**src/rtl/bin_to_bcd_seq.sv**
```systemverilog
// Sequential binary-to-BCD converter (shift-add-3).
// One iteration per clock, start/done handshake, overflow flag.
module bin_to_bcd_seq #(
  parameter int BIN_W      = 8,
  parameter int BCD_DIGITS = 3
) (
  input  logic                    clk,
  input  logic                    rst_n,
  input  logic                    start,
  input  logic [BIN_W-1:0]        bin_in,
  output logic                    busy,
  output logic                    done,
  output logic [4*BCD_DIGITS-1:0] bcd_out,
  output logic                    ovf
);

  localparam int ACC_W = 4 * BCD_DIGITS;
  localparam int CNT_W = (BIN_W > 1) ? $clog2(BIN_W) : 1;
  localparam logic [CNT_W-1:0] LAST = CNT_W'(BIN_W - 1);

  typedef enum logic {IDLE, CONV} state_t;

  state_t           r_state;
  logic [BIN_W-1:0] r_bin;
  logic [ACC_W-1:0] r_acc;
  logic [CNT_W-1:0] r_cnt;
  logic             r_ovf_acc;
  logic             r_busy;
  logic             r_done;
  logic [ACC_W-1:0] r_bcd;
  logic             r_ovf;

  logic [ACC_W-1:0] w_adj;
  logic [ACC_W-1:0] w_acc_nxt;
  logic             w_carry;

  always_comb begin
    w_adj = '0;
    for (int d = 0; d < BCD_DIGITS; d++) begin
      if (r_acc[4*d +: 4] >= 4'd5)
        w_adj[4*d +: 4] = r_acc[4*d +: 4] + 4'd3;
      else
        w_adj[4*d +: 4] = r_acc[4*d +: 4];
    end
  end

  // A set MSB after adjust is a carry into the missing next digit.
  assign w_carry   = w_adj[ACC_W-1];
  assign w_acc_nxt = {w_adj[ACC_W-2:0], r_bin[BIN_W-1]};

  always_ff @(posedge clk) begin
    if (!rst_n) begin
      r_state   <= IDLE;
      r_bin     <= '0;
      r_acc     <= '0;
      r_cnt     <= '0;
      r_ovf_acc <= 1'b0;
      r_busy    <= 1'b0;
      r_done    <= 1'b0;
      r_bcd     <= '0;
      r_ovf     <= 1'b0;
    end else begin
      r_done <= 1'b0;
      unique case (r_state)
        IDLE: begin
          if (start) begin
            r_bin     <= bin_in;
            r_acc     <= '0;
            r_cnt     <= '0;
            r_ovf_acc <= 1'b0;
            r_busy    <= 1'b1;
            r_state   <= CONV;
          end
        end
        CONV: begin
          r_bin     <= r_bin << 1;
          r_acc     <= w_acc_nxt;
          r_ovf_acc <= r_ovf_acc | w_carry;
          r_cnt     <= r_cnt + CNT_W'(1);
          if (r_cnt == LAST) begin
            r_bcd   <= w_acc_nxt;
            r_ovf   <= r_ovf_acc | w_carry;
            r_done  <= 1'b1;
            r_busy  <= 1'b0;
            r_state <= IDLE;
          end
        end
        default: r_state <= IDLE;
      endcase
    end
  end

  assign busy    = r_busy;
  assign done    = r_done;
  assign bcd_out = r_bcd;
  assign ovf     = r_ovf;

endmodule

```
**config.mk**
```make
export PLATFORM = asap7
export DESIGN_NAME = bin_to_bcd_seq
export DESIGN_NICKNAME = d
export VERILOG_FILES = /design/src/rtl/bin_to_bcd_seq.sv
export SDC_FILE = /design/constraint.sdc
export NUM_CORES = 1
export LEC_CHECK = 0
export BUFFER_PORTS_ARGS = -buffer_cell BUFx2_ASAP7_75t_R
export CAP_MARGIN = 30
export CORE_MARGIN = 2
export CORE_UTILIZATION = 57
export CORNER = WC
export CTS_CLUSTER_SIZE = 24
export DETAILED_ROUTE_END_ITERATION = 10
export PLACE_DENSITY_LB_ADDON = 0.12
export SLEW_MARGIN = 20
export SYNTH_ARGS = -nofsm -noshare
export SYNTH_HDL_FRONTEND = slang
export SYNTH_SLANG_ARGS = --single-unit
```
**constraint.sdc**
```tcl
# times in ps, capacitances in fF
create_clock -name clk -period 360 [get_ports clk]
set_input_delay 36 -clock clk [delete_from_list [all_inputs] [get_ports clk]]
set_output_delay 36 -clock clk [all_outputs]
set_load 0.5 [all_outputs]
```
**asap7_excerpts/config.mk**
```make
# Excerpt of asap7/config.mk
# A value set with ?= is a default, which the design's own settings replace.
export DONT_USE_CELLS          = *x1p*_ASAP7* *xp*_ASAP7*
export DONT_USE_CELLS          += SDF* ICG*
export IO_PLACER_H             ?= M4
export IO_PLACER_V             ?= M5
export MIN_ROUTING_LAYER       ?= M2
export MIN_CLK_ROUTING_LAYER   ?= M4
export MAX_ROUTING_LAYER       ?= M7
```
**asap7_excerpts/tech.lef**
```lef
# Excerpt of asap7/lef/asap7_tech_1x_201209.lef
LAYER M1
  TYPE ROUTING ;
  DIRECTION VERTICAL ;
  PITCH 0.036 ;
  WIDTH 0.018 ;
END M1
LAYER M2
  TYPE ROUTING ;
  DIRECTION HORIZONTAL ;
  WIDTH 0.018 ;
  PITCH 0.045 0.036 ;
END M2
LAYER M3
  TYPE ROUTING ;
  DIRECTION VERTICAL ;
  PITCH 0.036 ;
  WIDTH 0.018 ;
END M3
LAYER M4
  TYPE ROUTING ;
  DIRECTION HORIZONTAL ;
  PITCH 0.048 ;
  WIDTH 0.024 ;
END M4
LAYER M5
  TYPE ROUTING ;
  DIRECTION VERTICAL ;
  PITCH 0.048 ;
  WIDTH 0.024 ;
END M5
LAYER M6
  TYPE ROUTING ;
  DIRECTION HORIZONTAL ;
  PITCH 0.064 ;
  WIDTH 0.032 ;
END M6
LAYER M7
  TYPE ROUTING ;
  DIRECTION VERTICAL ;
  PITCH 0.064 ;
  WIDTH 0.032 ;
  TYPE ROUTING ;
  DIRECTION VERTICAL ;
END M7
# Excerpt of asap7/lef/asap7sc7p5t_28_R_1x_220121a.lef
SITE asap7sc7p5t
  CLASS CORE ;
  SIZE 0.054 BY 0.270 ;
END asap7sc7p5t
```
**asap7_excerpts/setRC.tcl**
```tcl
# Excerpt of asap7/setRC.tcl
# Resistance in kohm and capacitance in fF, per um of wire. Final timing uses extracted values instead.
set_layer_rc -layer M2 -resistance 4.62311E-02 -capacitance 1.84542E-01
set_layer_rc -layer M3 -resistance 3.63251E-02 -capacitance 1.53955E-01
set_layer_rc -layer M4 -resistance 2.03083E-02 -capacitance 1.89434E-01
set_layer_rc -layer M5 -resistance 1.93005E-02 -capacitance 1.71593E-01
set_layer_rc -layer M6 -resistance 1.18619E-02 -capacitance 1.76146E-01
set_layer_rc -layer M7 -resistance 1.25311E-02 -capacitance 1.47030E-01
set_wire_rc -signal -resistance 3.23151E-02 -capacitance 1.73323E-01
set_wire_rc -clock -resistance 5.13971E-02 -capacitance 1.44549E-01
```
**asap7_excerpts/cells.lib**
```liberty
/* An excerpt, not the whole library; the values are those that the flow read. Cells: for some kinds
   of gate, the type with the most total area after synthesis of the first run. It also covers part
   of the worst setup path after synthesis of the first run. Delay tables are given for some arcs of
   that path. Of an arc's conditions, only those that set its delay on the path are kept. All files
   have the units and conditions of the first. Everything else is left out. */
/* asap7/lib/NLDM/asap7sc7p5t_AO_RVT_SS_nldm_211120.lib.gz */
library (asap7sc7p5t_AO_RVT_SS_nldm_211120) {
  delay_model : table_lookup;
  capacitive_load_unit (1,ff);
  leakage_power_unit : "1pW";
  time_unit : "1ps";
  voltage_unit : "1V";
  nom_temperature : 100;
  nom_voltage : 0.63;
  operating_conditions (PVT_0P63V_100C) {
    process : 1;
    temperature : 100;
    voltage : 0.63;
  }
  cell (AO21x1_ASAP7_75t_R) {
    area : 0.08748;
    leakage_power () {
      value : 1595.57;
    }
    pin (Y) {
      direction : output;
      function : "(A1 * A2) + (B)";
      max_capacitance : 46.08;
    }
    pin (A1) {
      direction : input;
      capacitance : 0.514506;
    }
    pin (A2) {
      direction : input;
      capacitance : 0.528252;
    }
    pin (B) {
      direction : input;
      capacitance : 0.529141;
    }
  }
}
/* asap7/lib/NLDM/asap7sc7p5t_OA_RVT_SS_nldm_211120.lib.gz */
library (asap7sc7p5t_OA_RVT_SS_nldm_211120) {
  lu_table_template (delay_template_7x7_x1) {
    variable_1 : input_net_transition;
    variable_2 : total_output_net_capacitance;
  }
  cell (OAI21x1_ASAP7_75t_R) {
    area : 0.11664;
    pin (Y) {
      direction : output;
      function : "(!A1 * !A2) + (!B)";
      max_capacitance : 46.08;
      timing () {
        related_pin : "B";
        timing_sense : negative_unate;
        timing_type : combinational;
        when : "(!A1 * A2)";
        cell_rise (delay_template_7x7_x1) {
          index_1 ("5, 10, 20, 40, 80, 160, 320");
          index_2 ("0.72, 1.44, 2.88, 5.76, 11.52, 23.04, 46.08");
          values ( \
            "8.19309, 10.6471, 15.4318, 24.8415, 43.4322, 80.3532, 154.138", \
            "10.0021, 12.4443, 17.2734, 26.6699, 45.2691, 82.1106, 155.905", \
            "13.127, 16.0985, 20.9088, 30.3401, 48.9148, 85.7386, 159.617", \
            "17.3281, 21.4782, 27.9025, 37.7898, 56.5249, 93.3597, 166.807", \
            "22.5273, 28.4069, 37.5461, 51.2348, 71.7405, 108.416, 181.954", \
            "29.4795, 37.3772, 49.853, 68.9782, 97.3954, 139.059, 212.137", \
            "37.8437, 48.1842, 65.2948, 91.8773, 131.752, 189.849, 273.82" \
          );
        }
      }
    }
    pin (A1) {
      direction : input;
      capacitance : 1.02824;
    }
    pin (A2) {
      direction : input;
      capacitance : 0.874367;
    }
    pin (B) {
      direction : input;
      capacitance : 1.16756;
    }
  }
  cell (OAI22x1_ASAP7_75t_R) {
    area : 0.1458;
    leakage_power () {
      value : 2409.13;
    }
    pin (Y) {
      direction : output;
      function : "(!A1 * !A2) + (!B1 * !B2)";
      max_capacitance : 46.08;
    }
    pin (A1) {
      direction : input;
      capacitance : 0.986373;
    }
    pin (A2) {
      direction : input;
      capacitance : 1.12479;
    }
    pin (B1) {
      direction : input;
      capacitance : 0.900174;
    }
    pin (B2) {
      direction : input;
      capacitance : 1.03847;
    }
  }
}
/* asap7/lib/NLDM/asap7sc7p5t_SEQ_RVT_SS_nldm_220123.lib */
library (asap7sc7p5t_SEQ_RVT_SS_nldm_220123) {
  cell (DFFHQNx1_ASAP7_75t_R) {
    area : 0.2916;
    leakage_power () {
      value : 3148.24;
    }
    pin (QN) {
      direction : output;
      function : "IQN";
      max_capacitance : 46.08;
    }
    pin (CLK) {
      direction : input;
      capacitance : 0.446638;
    }
    pin (D) {
      direction : input;
      capacitance : 0.524726;
    }
    ff (IQN,IQNN) {
      clocked_on : "CLK";
      next_state : "!D";
    }
  }
}
/* asap7/lib/NLDM/asap7sc7p5t_SIMPLE_RVT_SS_nldm_211120.lib.gz */
library (asap7sc7p5t_SIMPLE_RVT_SS_nldm_211120) {
  lu_table_template (delay_template_7x7_x1) {
    variable_1 : input_net_transition;
    variable_2 : total_output_net_capacitance;
  }
  cell (OR3x1_ASAP7_75t_R) {
    area : 0.08748;
    pin (Y) {
      direction : output;
      function : "(A) + (B) + (C)";
      max_capacitance : 46.08;
      timing () {
        related_pin : "A";
        timing_sense : positive_unate;
        timing_type : combinational;
        cell_fall (delay_template_7x7_x1) {
          index_1 ("5, 10, 20, 40, 80, 160, 320");
          index_2 ("0.72, 1.44, 2.88, 5.76, 11.52, 23.04, 46.08");
          values ( \
            "40.2782, 45.7847, 54.8203, 70.3233, 98.9317, 154.837, 266.233", \
            "41.0128, 46.5391, 55.5728, 71.062, 99.6926, 155.596, 266.997", \
            "43.2267, 48.7517, 57.772, 73.2835, 101.901, 157.831, 269.216", \
            "48.7704, 54.2611, 63.2867, 78.7947, 107.433, 163.352, 274.741", \
            "58.1873, 64.1409, 73.3708, 89.0467, 117.685, 173.83, 285.179", \
            "71.2779, 77.2032, 86.6937, 102.781, 132.016, 187.896, 299.295", \
            "89.822, 96.1613, 106.068, 122.492, 151.865, 208.502, 320.693" \
          );
        }
      }
    }
    pin (A) {
      direction : input;
      capacitance : 0.549179;
    }
    pin (B) {
      direction : input;
      capacitance : 0.510903;
    }
    pin (C) {
      direction : input;
      capacitance : 0.511424;
    }
  }
}
```
# Use of the excerpt's cells after synthesis of the first run
synth_cell_usage:
  columns: ["cell_type", "n", "area_um2"]
  rows:
  - ["DFFHQNx1", 40, 11.664]
  - ["OAI22x1", 12, 1.750]
  - ["AO21x1", 18, 1.575]
  - ["OR3x1", 12, 1.050]
  - ["OAI21x1", 6, 0.700]
  - ["other types (19)", 115, 10.206]
  - ["all cells", 203, 26.944]

# Slew, load and delay along the worst setup path after synthesis of the first run
# Ideal clock, no wire load.
synth_path_start:
  path_kind: "reg2reg"
  launch_clock_arrival_ps: 0.0
synth_path_arcs:
  columns: ["cell_type", "pins", "edges", "input_slew_ps", "fanout", "load_cap_fF", "arc_delay_ps", "out_arrival_ps"]
  rows:
  - ["DFFHQNx1", "CLK -> QN", "rise -> fall", 0.0, 5, 3.52, 92.7, 92.7]
  - ["OR3x1", "A -> Y", "fall -> fall", 60.9, 3, 1.89, 62.3, 155.0]
  - ["OR3x1", "C -> Y", "fall -> fall", 31.3, 3, 2.23, 58.8, 213.8]
  - ["BUFx6f", "A -> Y", "fall -> fall", 34.5, 10, 8.37, 39.7, 253.5]
  - ["AO21x1", "B -> Y", "fall -> fall", 21.7, 1, 1.17, 38.2, 291.7]
  - ["OAI21x1", "B -> Y", "fall -> rise", 19.6, 1, 0.52, 12.2, 303.9]
synth_path_end:
  arrival_ps: 303.9
  required_ps: 330.1
  slack_ps: 26.2

==> summary.md, run 1 <==
• number of synthesized register bits: 40
• Clock Tree Root: BUFx2_ASAP7_75t_R
• CTS tree: built
• series of cell instances along the critical path: OR3x1 > OR3x1 > BUFx2 > OAI22x1
• post-synthesis instance total: 203
• start-to-end type of the worst setup path: register to register
• cell at the slowest stage of the critical path: DFFHQNx1_ASAP7_75t_R
• placer's final routability congestion estimate: 0.4988
• reported leakage power: 0.3863 uW
• aggregate global routing overflow: 0
• unrepaired setup endpoints after global routing: false
• overall power of the completed layout: 191.5 uW
• largest net degree at the start of global routing: 16
• DR WL M4: 33 um
• top cells by count, synth: DFFHQNx1_ASAP7_75t_R, INVx1_ASAP7_75t_R, AO21x1_ASAP7_75t_R, NAND2x1_ASAP7_75t_R
• I/O pin cnt: 26
• most repeated cell in the gate-level netlist after synthesis: DFFHQNx1_ASAP7_75t_R
• worst path required time: 415 ps
• hold-fix buffers at CTS: 1
• number of vias after detailed routing: 1817
• clock buffer count from CTS: 5
• Synthesis Warnings: 1
• synthesized netlist net count: 214
• result of the run: finished clean
• post-DP HPWL: 384.3 um
• final clock skew: 8.511 ps
• CP endpoint kind: register
• DIE AREA: 118.3 um2
• placeable core region: 44.09 um2
• Buf+Inv Stages, Crit Path: 1
• buffers from clock root to sink, at most: 2
• Setup Viol. Count Final: 0
• post-route cell area: 30.98 um2
• Std-Cell Rows: 24
• cell taking the most area after synthesis: DFFHQNx1_ASAP7_75t_R
• portion of the clock cycle consumed by the worst path in the final layout: 0.9737
• area after detailed placement: 30.02 um2
• H-tree depth: 2
• first-pass GRT wire length: 790 um
• pin slew with the least headroom to its limit: 124.1 ps
• wirelength, routed: 483 um
• post-layout net count: 246
• clock input transition at the sequential cells of the worst setup and hold paths: 59 ps
• Detailed Route Iter0 Violations: 26
• count of buffers from port buffering: 25
• average wire length per cell after detail routing: 1.701 um
• total power density per cell area: 6181 nW/um2
• CP Data Arrival Time: 405 ps
• worst voltage drop across the vdd grid: 1.939 mV
• cells resized by post-CTS repair: 0
• clock latency of the later-clocked register in the worst-skew pair: 80 ps
• share of synthesized area occupied by flip-flops and latches: 0.4329
• number of design rule violations left after detail routing: 0
• Num Clock Sinks: 40
• combined global-route utilization of all metal layers: 0.05008
• total M3 wirelength after detailed routing: 242 um
• category of the worst setup path launch point: register
• final critical delay including setup and external delays: 350.5 ps
• die span in y: 10.88 um
• post-CTS repair timing setup buffer count: 0
• timing-limited maximum frequency: 2.853 GHz
• max-slew violation total from the final report: 0
• total negative setup slack: 0 ps
• kind of cell adding the most delay to the critical path: simple AND/OR/NAND/NOR gates
• area share of the leading cell type in the synthesized netlist: 0.4329
• iteration count of the initial detailed-routing pass: 2
• via count of the first global-routing pass: 1739
• worst-case headroom to the max-slew limit: 0.6121
• initial cell density of the core: 0.6111
• cell repeated most along the worst path: OR3x1_ASAP7_75t_R
• horizontal die dimension: 10.88 um
• layout overhead on the synthesized area: 14.99%
• fraction of layout cells with a size suffix above 1: 0.3390
• post-synthesis async set-or-reset flop share: 0
• class of the worst hold path: primary input to register
• final core utilization: 0.7027
• Area contributors post-synth: DFFHQNx1_ASAP7_75t_R, OAI22x1_ASAP7_75t_R, AO21x1_ASAP7_75t_R, NAND2x1_ASAP7_75t_R, INVx1_ASAP7_75t_R
• worst-path fanout max: 8
• longest individual stage delay on the worst path: 93 ps
• average instance area after synthesis: 0.1327 um2
• fillers: 248
• remaining antenna violation count after routing: 0
• M2 wire length: 189 um
• Avg Vias per Cell: 6.398
• total standard cell area after synthesis: 26.94 um2
• number of max-cap violations: 0
• count of inserted antenna diode cells: 0
• post-synth cell types: 24
• number of hold-slack violations in the final timing report: 0
• leading register cell type out of synthesis: DFFHQNx1_ASAP7_75t_R
## through the flow
stage          worst slack [ps]  instances  hold slack, ps
2_1_floorplan             26.18        203           74.06
3_3_place_gp              30.28        275           76.26
3_5_place_dp              24.19        275           77.06
4_1_cts                   10.63        284           7.944
5_1_grt                  0.3179        284           7.088
6_report                  9.451        284           9.432
## worst paths after layout
kind / from / end / slack [ps] / cells after the start
min reg2reg: bcd_out[2] / bcd_out[2] / 75 / 1
max reg2reg: r_cnt[1] / bcd_out[0] / 9 / 4
min: bin_in[7] / r_bin[7] / 9 / 4
max: r_cnt[1] / bcd_out[0] / 9 / 4
## where the power goes
group | internal [uW] | switching, uW | total (uW) | leakage [uW]
registers | 106 | 1.61 | 107 | 0.104
clock network | 33.3 | 32.9 | 66.1 | 0.0151
logic | 7.79 | 10.0 | 18.1 | 0.268
## layout by cell type, fill, tap and decap left out
master / netlist / routed
AND2x2_ASAP7_75t_R: 7 / 7
AND3x1_ASAP7_75t_R: 3 / 3
AO21x1_ASAP7_75t_R: 18 / 18
AO22x2_ASAP7_75t_R: 2 / 2
AO32x1_ASAP7_75t_R: 2 / 2
AOI211x1_ASAP7_75t_R: 6 / 6
AOI21x1_ASAP7_75t_R: 4 / 4
BUFx10_ASAP7_75t_R: 0 / 2
BUFx2_ASAP7_75t_R: 10 / 41
BUFx3_ASAP7_75t_R: 2 / 2
BUFx4f_ASAP7_75t_R: 0 / 1
DFFHQNx1_ASAP7_75t_R: 40 / 40
INVx1_ASAP7_75t_R: 29 / 29
INVx2_ASAP7_75t_R: 1 / 1
NAND2x1_ASAP7_75t_R: 18 / 18
NAND3x1_ASAP7_75t_R: 1 / 1
NOR2x1_ASAP7_75t_R: 5 / 5
OA211x2_ASAP7_75t_R: 10 / 10
OA21x2_ASAP7_75t_R: 9 / 9
OAI21x1_ASAP7_75t_R: 6 / 6
OAI22x1_ASAP7_75t_R: 12 / 12
OR2x2_ASAP7_75t_R: 2 / 2
OR3x1_ASAP7_75t_R: 12 / 12
XNOR2x2_ASAP7_75t_R: 1 / 1
XOR2x2_ASAP7_75t_R: 2 / 2
## cell families after synthesis
kind of cell              count (synthesis)  synth area share
AOI/OAI and AO/OA                        69            0.3025
and+or+nand+nor                          48            0.1585
buffers and inverters                    43           0.08820
DFF                                      40            0.4329
xor gates and xnor gates                  3           0.01786
## registers in the layout, summed over array words and instances, names as in the netlist
name and flops:
bcd_out 12, r_acc 12, r_bin 8, r_cnt 3, busy 1, done 1
ovf 1, r_ovf_acc 1, r_state 1
## area by class of cell
class / instances / area [um2] / area share
repair buffers: 38 / 2.799 / 0.09035
multi-input cells: 120 / 12.90 / 0.4165
well taps: 48 / 1.400 / 0.04518
inverters: 30 / 1.327 / 0.04282
flip-flops and latches: 40 / 11.66 / 0.3765
clock buffers: 8 / 0.8894 / 0.02871
## tightest hold or removal path, stage by stage
cell,delay (ps)
BUFx2_ASAP7_75t_R,23
NAND2x1_ASAP7_75t_R,12
OA211x2_ASAP7_75t_R,32
AOI211x1_ASAP7_75t_R,13
## metal layers
metal  track usage  share of wire  vias to the layer above
M1               -              -                      748
M2          0.1028           0.39                      964
M5         0.01909          0.037                        0
M3          0.1005           0.50                       88
M4         0.02058          0.068                       17
M7               0              0                        -
M6               0              0                        0
No activity file was read; power rests on OpenSTA's default activity.
==> run 2, diff against run 1 <==
CORE_UTILIZATION = 62   (was 57)
clock period = 410 ps   (was 360 ps; I/O delays follow)
==> summary.md, run 2 (same netlist as run 1, synthesis figures left out) <==
• result of the run: finished clean
• Detailed Route Iter0 Violations: 32
• count of buffers from port buffering: 25
• CP Data Arrival Time: 431 ps
• Buf+Inv Stages, Crit Path: 1
• fraction of layout cells with a size suffix above 1: 0.3247
• worst-case headroom to the max-slew limit: 0.5572
• clock input transition at the sequential cells of the worst setup and hold paths: 56 ps
• cell at the slowest stage of the critical path: DFFHQNx1_ASAP7_75t_R
• clock latency of the later-clocked register in the worst-skew pair: 81 ps
• placeable core region: 40.58 um2
• via count of the first global-routing pass: 1761
• portion of the clock cycle consumed by the worst path in the final layout: 0.9147
• Setup Viol. Count Final: 0
• post-CTS repair timing setup buffer count: 0
• Placement Setup Slack: 47.42 ps
• number of design rule violations left after detail routing: 0
• largest net degree at the start of global routing: 25
• post-DP HPWL: 356.8 um
• FF-to-FF setup slack: 35 ps
• count of inserted antenna diode cells: 0
• wirelength, routed: 460 um
• layout overhead on the synthesized area: 12.50%
• DIE AREA: 112.2 um2
• worst-path fanout max: 10
• Crit. Startpoint: r_cnt[2]
• max-slew violation total from the final report: 0
• number of vias after detailed routing: 1815
• total power density per cell area: 5150 nW/um2
• DR WL M4: 39 um
• Std-Cell Rows: 23
• number of hold-slack violations in the final timing report: 0
• most common cell after layout, fill and taps aside: DFFHQNx1_ASAP7_75t_R
• reported leakage power: 0.3734 uW
• I/O pin cnt: 26
• CP endpoint kind: register
• unrepaired setup endpoints after global routing: false
• CTS tree: built
• worst voltage drop across the vdd grid: 2.279 mV
• Clock Tree Root: BUFx2_ASAP7_75t_R
• longest individual stage delay on the worst path: 106 ps
• class of the worst hold path: primary input to register
• number of max-cap violations: 0
• horizontal die dimension: 10.59 um
• aggregate global routing overflow: 0
• category of the worst setup path launch point: register
• pin slew with the least headroom to its limit: 141.7 ps
• Critical R2R Launch: r_cnt[2]
• post-layout net count: 241
• series of cell instances along the critical path: OR3x1 > OR3x1 > BUFx2 > OAI22x1
• final clock skew: 8.834 ps
• die span in y: 10.59 um
• average wire length per cell after detail routing: 1.661 um
• start-to-end type of the worst setup path: register to register
• area after detailed placement: 29.57 um2
• M2 wire length: 175 um
• total negative setup slack: 0 ps
• clock buffer count from CTS: 5
• final critical delay including setup and external delays: 375.0 ps
• slack of the critical path: 34.98 ps
• iteration count of the initial detailed-routing pass: 2
• commonest cells after routing, fill and taps aside: DFFHQNx1_ASAP7_75t_R, BUFx2_ASAP7_75t_R, INVx1_ASAP7_75t_R, NAND2x1_ASAP7_75t_R, AO21x1_ASAP7_75t_R
• first-pass GRT wire length: 786 um
• H-tree depth: 2
• kind of cell adding the most delay to the critical path: simple AND/OR/NAND/NOR gates
• worst path required time: 466 ps
• post-route cell area: 30.31 um2
• min-delay src: bin_in[7]
• final core utilization: 0.7470
• Avg Vias per Cell: 6.552
• timing-limited maximum frequency: 2.667 GHz
• buffers from clock root to sink, at most: 2
• combined global-route utilization of all metal layers: 0.05320
• placer's final routability congestion estimate: 0.4975
• Num Clock Sinks: 40
• total M3 wirelength after detailed routing: 229 um
• cell repeated most along the worst path: OR3x1_ASAP7_75t_R
• initial cell density of the core: 0.6640
• remaining antenna violation count after routing: 0
[run 2: changes by cell type in the layout (fill, tap and decap cells not counted)]
cell / before / now
BUFx2_ASAP7_75t_R: 41 / 38
BUFx10_ASAP7_75t_R: 2 / 0
BUFx3_ASAP7_75t_R: 2 / 0
BUFx4f_ASAP7_75t_R: 1 / 2
INVx3_ASAP7_75t_R: 0 / 1
[run 2: where the power goes]
group / internal, uW / total, uW / switching [uW]
clock network: 17.5 / 46.6 / 29.1
registers: 92.7 / 94.5 / 1.65
logic: 6.49 / 15.0 / 8.28
total: 117 / 156 / 39.1
[run 2: through the flow]
| stage | hold slack (ps) | cells | power (uW) |
|---|---|---|---|
| 4_1_cts | 9.224 | 277 | 156.6 |
| 3_3_place_gp | 76.27 | 268 | 112.9 |
| 6_report | 10.91 | 277 | 156.1 |
| 3_5_place_dp | 76.52 | 268 | 113.2 |
| 5_1_grt | 7.548 | 277 | 160.4 |
| 2_1_floorplan | 74.06 | 203 | 110.4 |
[run 2: layout make-up]
cell class / instances / area [um2]
Multi-Input combinational cell: 120 / 12.90
Sequential cell: 40 / 11.66
Fill cell: 230 / 10.26
Timing Repair Buffer: 33 / 2.406
Tap cell: 46 / 1.341
Inverter: 30 / 1.327
Clock buffer: 7 / 0.5978
Clock inverter: 1 / 0.07290
[run 2: worst register-to-register path: cells and delay by family (launching register included)]
| family | cells | stage delay (ps) |
|---|---|---|
| buffers and inverters | 1 | 63 |
| flip-flops | 1 | 106 |
| AO/OA/AOI/OAI | 1 | 23 |
| AND/OR/NAND/NOR | 2 | 158 |
[run 2: timing repair]
action,4_1_cts,5_1_grt
setup endpoints to repair,0,0
hold endpoints to repair,3,0
resized for setup,0,0
hold buffers,1,0
[run 2: final timing paths]
kind,cells past startpoint,endpoint
setup / recovery,4,bcd_out[5]
hold / removal,4,r_bin[7]
setup reg to reg,4,bcd_out[5]
hold reg to reg,1,bcd_out[2]
[run 2: metal layers]
| metal | track usage | vias up | part of all wire |
|---|---|---|---|
| M1 | - | 738 | - |
| M2 | 0.1073 | 981 | 0.38 |
| M3 | 0.1111 | 81 | 0.50 |
| M4 | 0.02161 | 15 | 0.085 |
| M5 | 0.01814 | 0 | 0.035 |
| M6 | 0 | 0 | 0 |
| M7 | 0 | - | 0 |
==> run 3, diff against run 2 <==
CAP_MARGIN = not set   (was 30)
PLACE_DENSITY = 0.86   (was not set)
PLACE_DENSITY_LB_ADDON = not set   (was 0.12)
SKIP_LAST_GASP = 1   (was not set)
==> summary.md, run 3 (same netlist as run 1, synthesis figures left out) <==
• Num Clock Sinks: 40
• power share of the clock group: 0.299
• Critical R2R Launch: r_cnt[2]
• total net switching power: 36.91 uW
• number of design rule violations left after detail routing: 0
• start-to-end type of the worst setup path: register to register
• number of hold-slack violations in the final timing report: 0
• CP Data Arrival Time: 423 ps
• worst path required time: 467 ps
• final clock skew: 7.694 ps
• clock buffer count from CTS: 5
• post-DP HPWL: 350.9 um
• clock latency of the later-clocked register in the worst-skew pair: 80 ps
• via count of the first global-routing pass: 1660
• average wire length per cell after detail routing: 1.618 um
• count of inserted antenna diode cells: 0
• depth of the most critical reg-to-reg path: 4
• post-CTS repair timing setup buffer count: 0
• area after detailed placement: 29.51 um2
• unrepaired setup endpoints after global routing: false
• Avg Vias per Cell: 6.444
• combined global-route utilization of all metal layers: 0.05043
• worst voltage drop across the vdd grid: 1.960 mV
• Switching Share: 0.2366
• aggregate global routing overflow: 0
• Reg power frac: 0.605
• post-route cell area: 30.22 um2
• first-pass GRT wire length: 736 um
• wirelength, routed: 445 um
• logic gate share of total power: 0.095
• number of max-cap violations: 0
• Setup Viol. Count Final: 0
• total power density per cell area: 5160 nW/um2
• iteration count of the initial detailed-routing pass: 2
• cell depth of the worst hold path: 4
• total negative setup slack: 0 ps
• timing-limited maximum frequency: 2.729 GHz
• DIE AREA: 112.2 um2
• post-layout net count: 240
• reported leakage power: 0.3733 uW
• count of buffers from port buffering: 25
• Placement Setup Slack: 53.30 ps
• worst-case hold path end point: r_bin[7]
• remaining antenna violation count after routing: 0
• buffers from clock root to sink, at most: 2
• portion of the clock cycle consumed by the worst path in the final layout: 0.8936
• result of the run: finished clean
• clock input transition at the sequential cells of the worst setup and hold paths: 53 ps
• initial cell density of the core: 0.6640
• critical register-to-register path endpoint: ovf
• placed cells: 267
• count of non-filler cells in the finished layout: 275
• layout overhead on the synthesized area: 12.17%
• Clock Tree Root: BUFx2_ASAP7_75t_R
• internal portion of total power: 118.7 uW
• largest net degree at the start of global routing: 25
• min-delay src: bin_in[7]
• placer's final routability congestion estimate: 0.5162
• final critical delay including setup and external delays: 366.4 ps
• die span in y: 10.59 um
• most common cell after layout, fill and taps aside: DFFHQNx1_ASAP7_75t_R
• horizontal die dimension: 10.59 um
• hold-fix buffers at CTS: 1
• CP endpoint kind: register
• Std-Cell Rows: 23
• fraction of layout cells with a size suffix above 1: 0.3188
• pin slew with the least headroom to its limit: 138.9 ps
• worst-path fanout max: 8
• commonest cells after routing, fill and taps aside: DFFHQNx1_ASAP7_75t_R, BUFx2_ASAP7_75t_R, INVx1_ASAP7_75t_R, NAND2x1_ASAP7_75t_R, AO21x1_ASAP7_75t_R
• FF-to-FF setup slack: 44 ps
• class of the worst hold path: primary input to register
• slack of the critical path: 43.63 ps
• number of vias after detailed routing: 1772
• I/O pin cnt: 26
• Detailed Route Iter0 Violations: 21
• H-tree depth: 2
• category of the worst setup path launch point: register
• max-slew violation total from the final report: 0
• placeable core region: 40.58 um2
• cells resized by post-CTS repair: 0
• worst-case headroom to the max-slew limit: 0.5660
• CTS tree: built
==> run 3: layout make-up <==
class	instances	area (um2)
Tap cell	46	1.341
Sequential cell	40	11.66
Inverter	30	1.327
Clock buffer	7	0.6415
Multi-Input combinational cell	120	12.90
Timing Repair Buffer	32	2.347
Fill cell	226	10.35
==> run 3: metrics by stage <==
| stage | hold WS [ps] | utilization | total power (uW) |
|---|---|---|---|
| 6_report | 14.17 | 0.7449 | 156.0 |
| 5_1_grt | 12.33 | 0.7449 | 160.2 |
| 4_1_cts | 14.16 | 0.7449 | 156.3 |
| 3_5_place_dp | 77.01 | 0.7273 | 113.1 |
| 3_3_place_gp | 76.02 | 0.7273 | 112.9 |
| 2_1_floorplan | 74.06 | - | 110.4 |
==> run 3: critical path, stage by stage (launching register included) <==
cell and delay, ps:
DFFHQNx1_ASAP7_75t_R 106, OR3x1_ASAP7_75t_R 62, OR3x1_ASAP7_75t_R 87, BUFx2_ASAP7_75t_R 63, OAI22x1_ASAP7_75t_R 25
==> run 3: per-layer routing <==
metal	vias to the layer above	global-route usage	routed length, um
M3	84	0.1039	218
M6	0	0	0
M2	936	0.1024	172
M1	735	-	-
M7	-	0	0
M4	17	0.02377	40
M5	0	0.01481	13
==> run 3: worst max-delay path by stage <==
stage	slack [ps]	cells past startpoint	end	start
6_report	44	4	ovf	r_cnt[2]
4_1_cts	44	4	ovf	r_cnt[2]
2_1_floorplan	76	5	bcd_out[11]	r_cnt[0]
5_1_grt	34	4	ovf	r_cnt[1]
3_3_place_gp	60	4	ovf	r_cnt[2]
3_5_place_dp	53	4	ovf	r_cnt[2]
==> run 3: power by group through the flow <==
stage	Clock [uW]	Combinational, uW	Sequential [uW]
floorplan	0	12.2	98.2
global route	49.9	15.7	94.5
finish	46.7	14.9	94.4
detailed placement	0	14.8	98.3
CTS	47.0	15.0	94.4
global placement	0	14.6	98.3
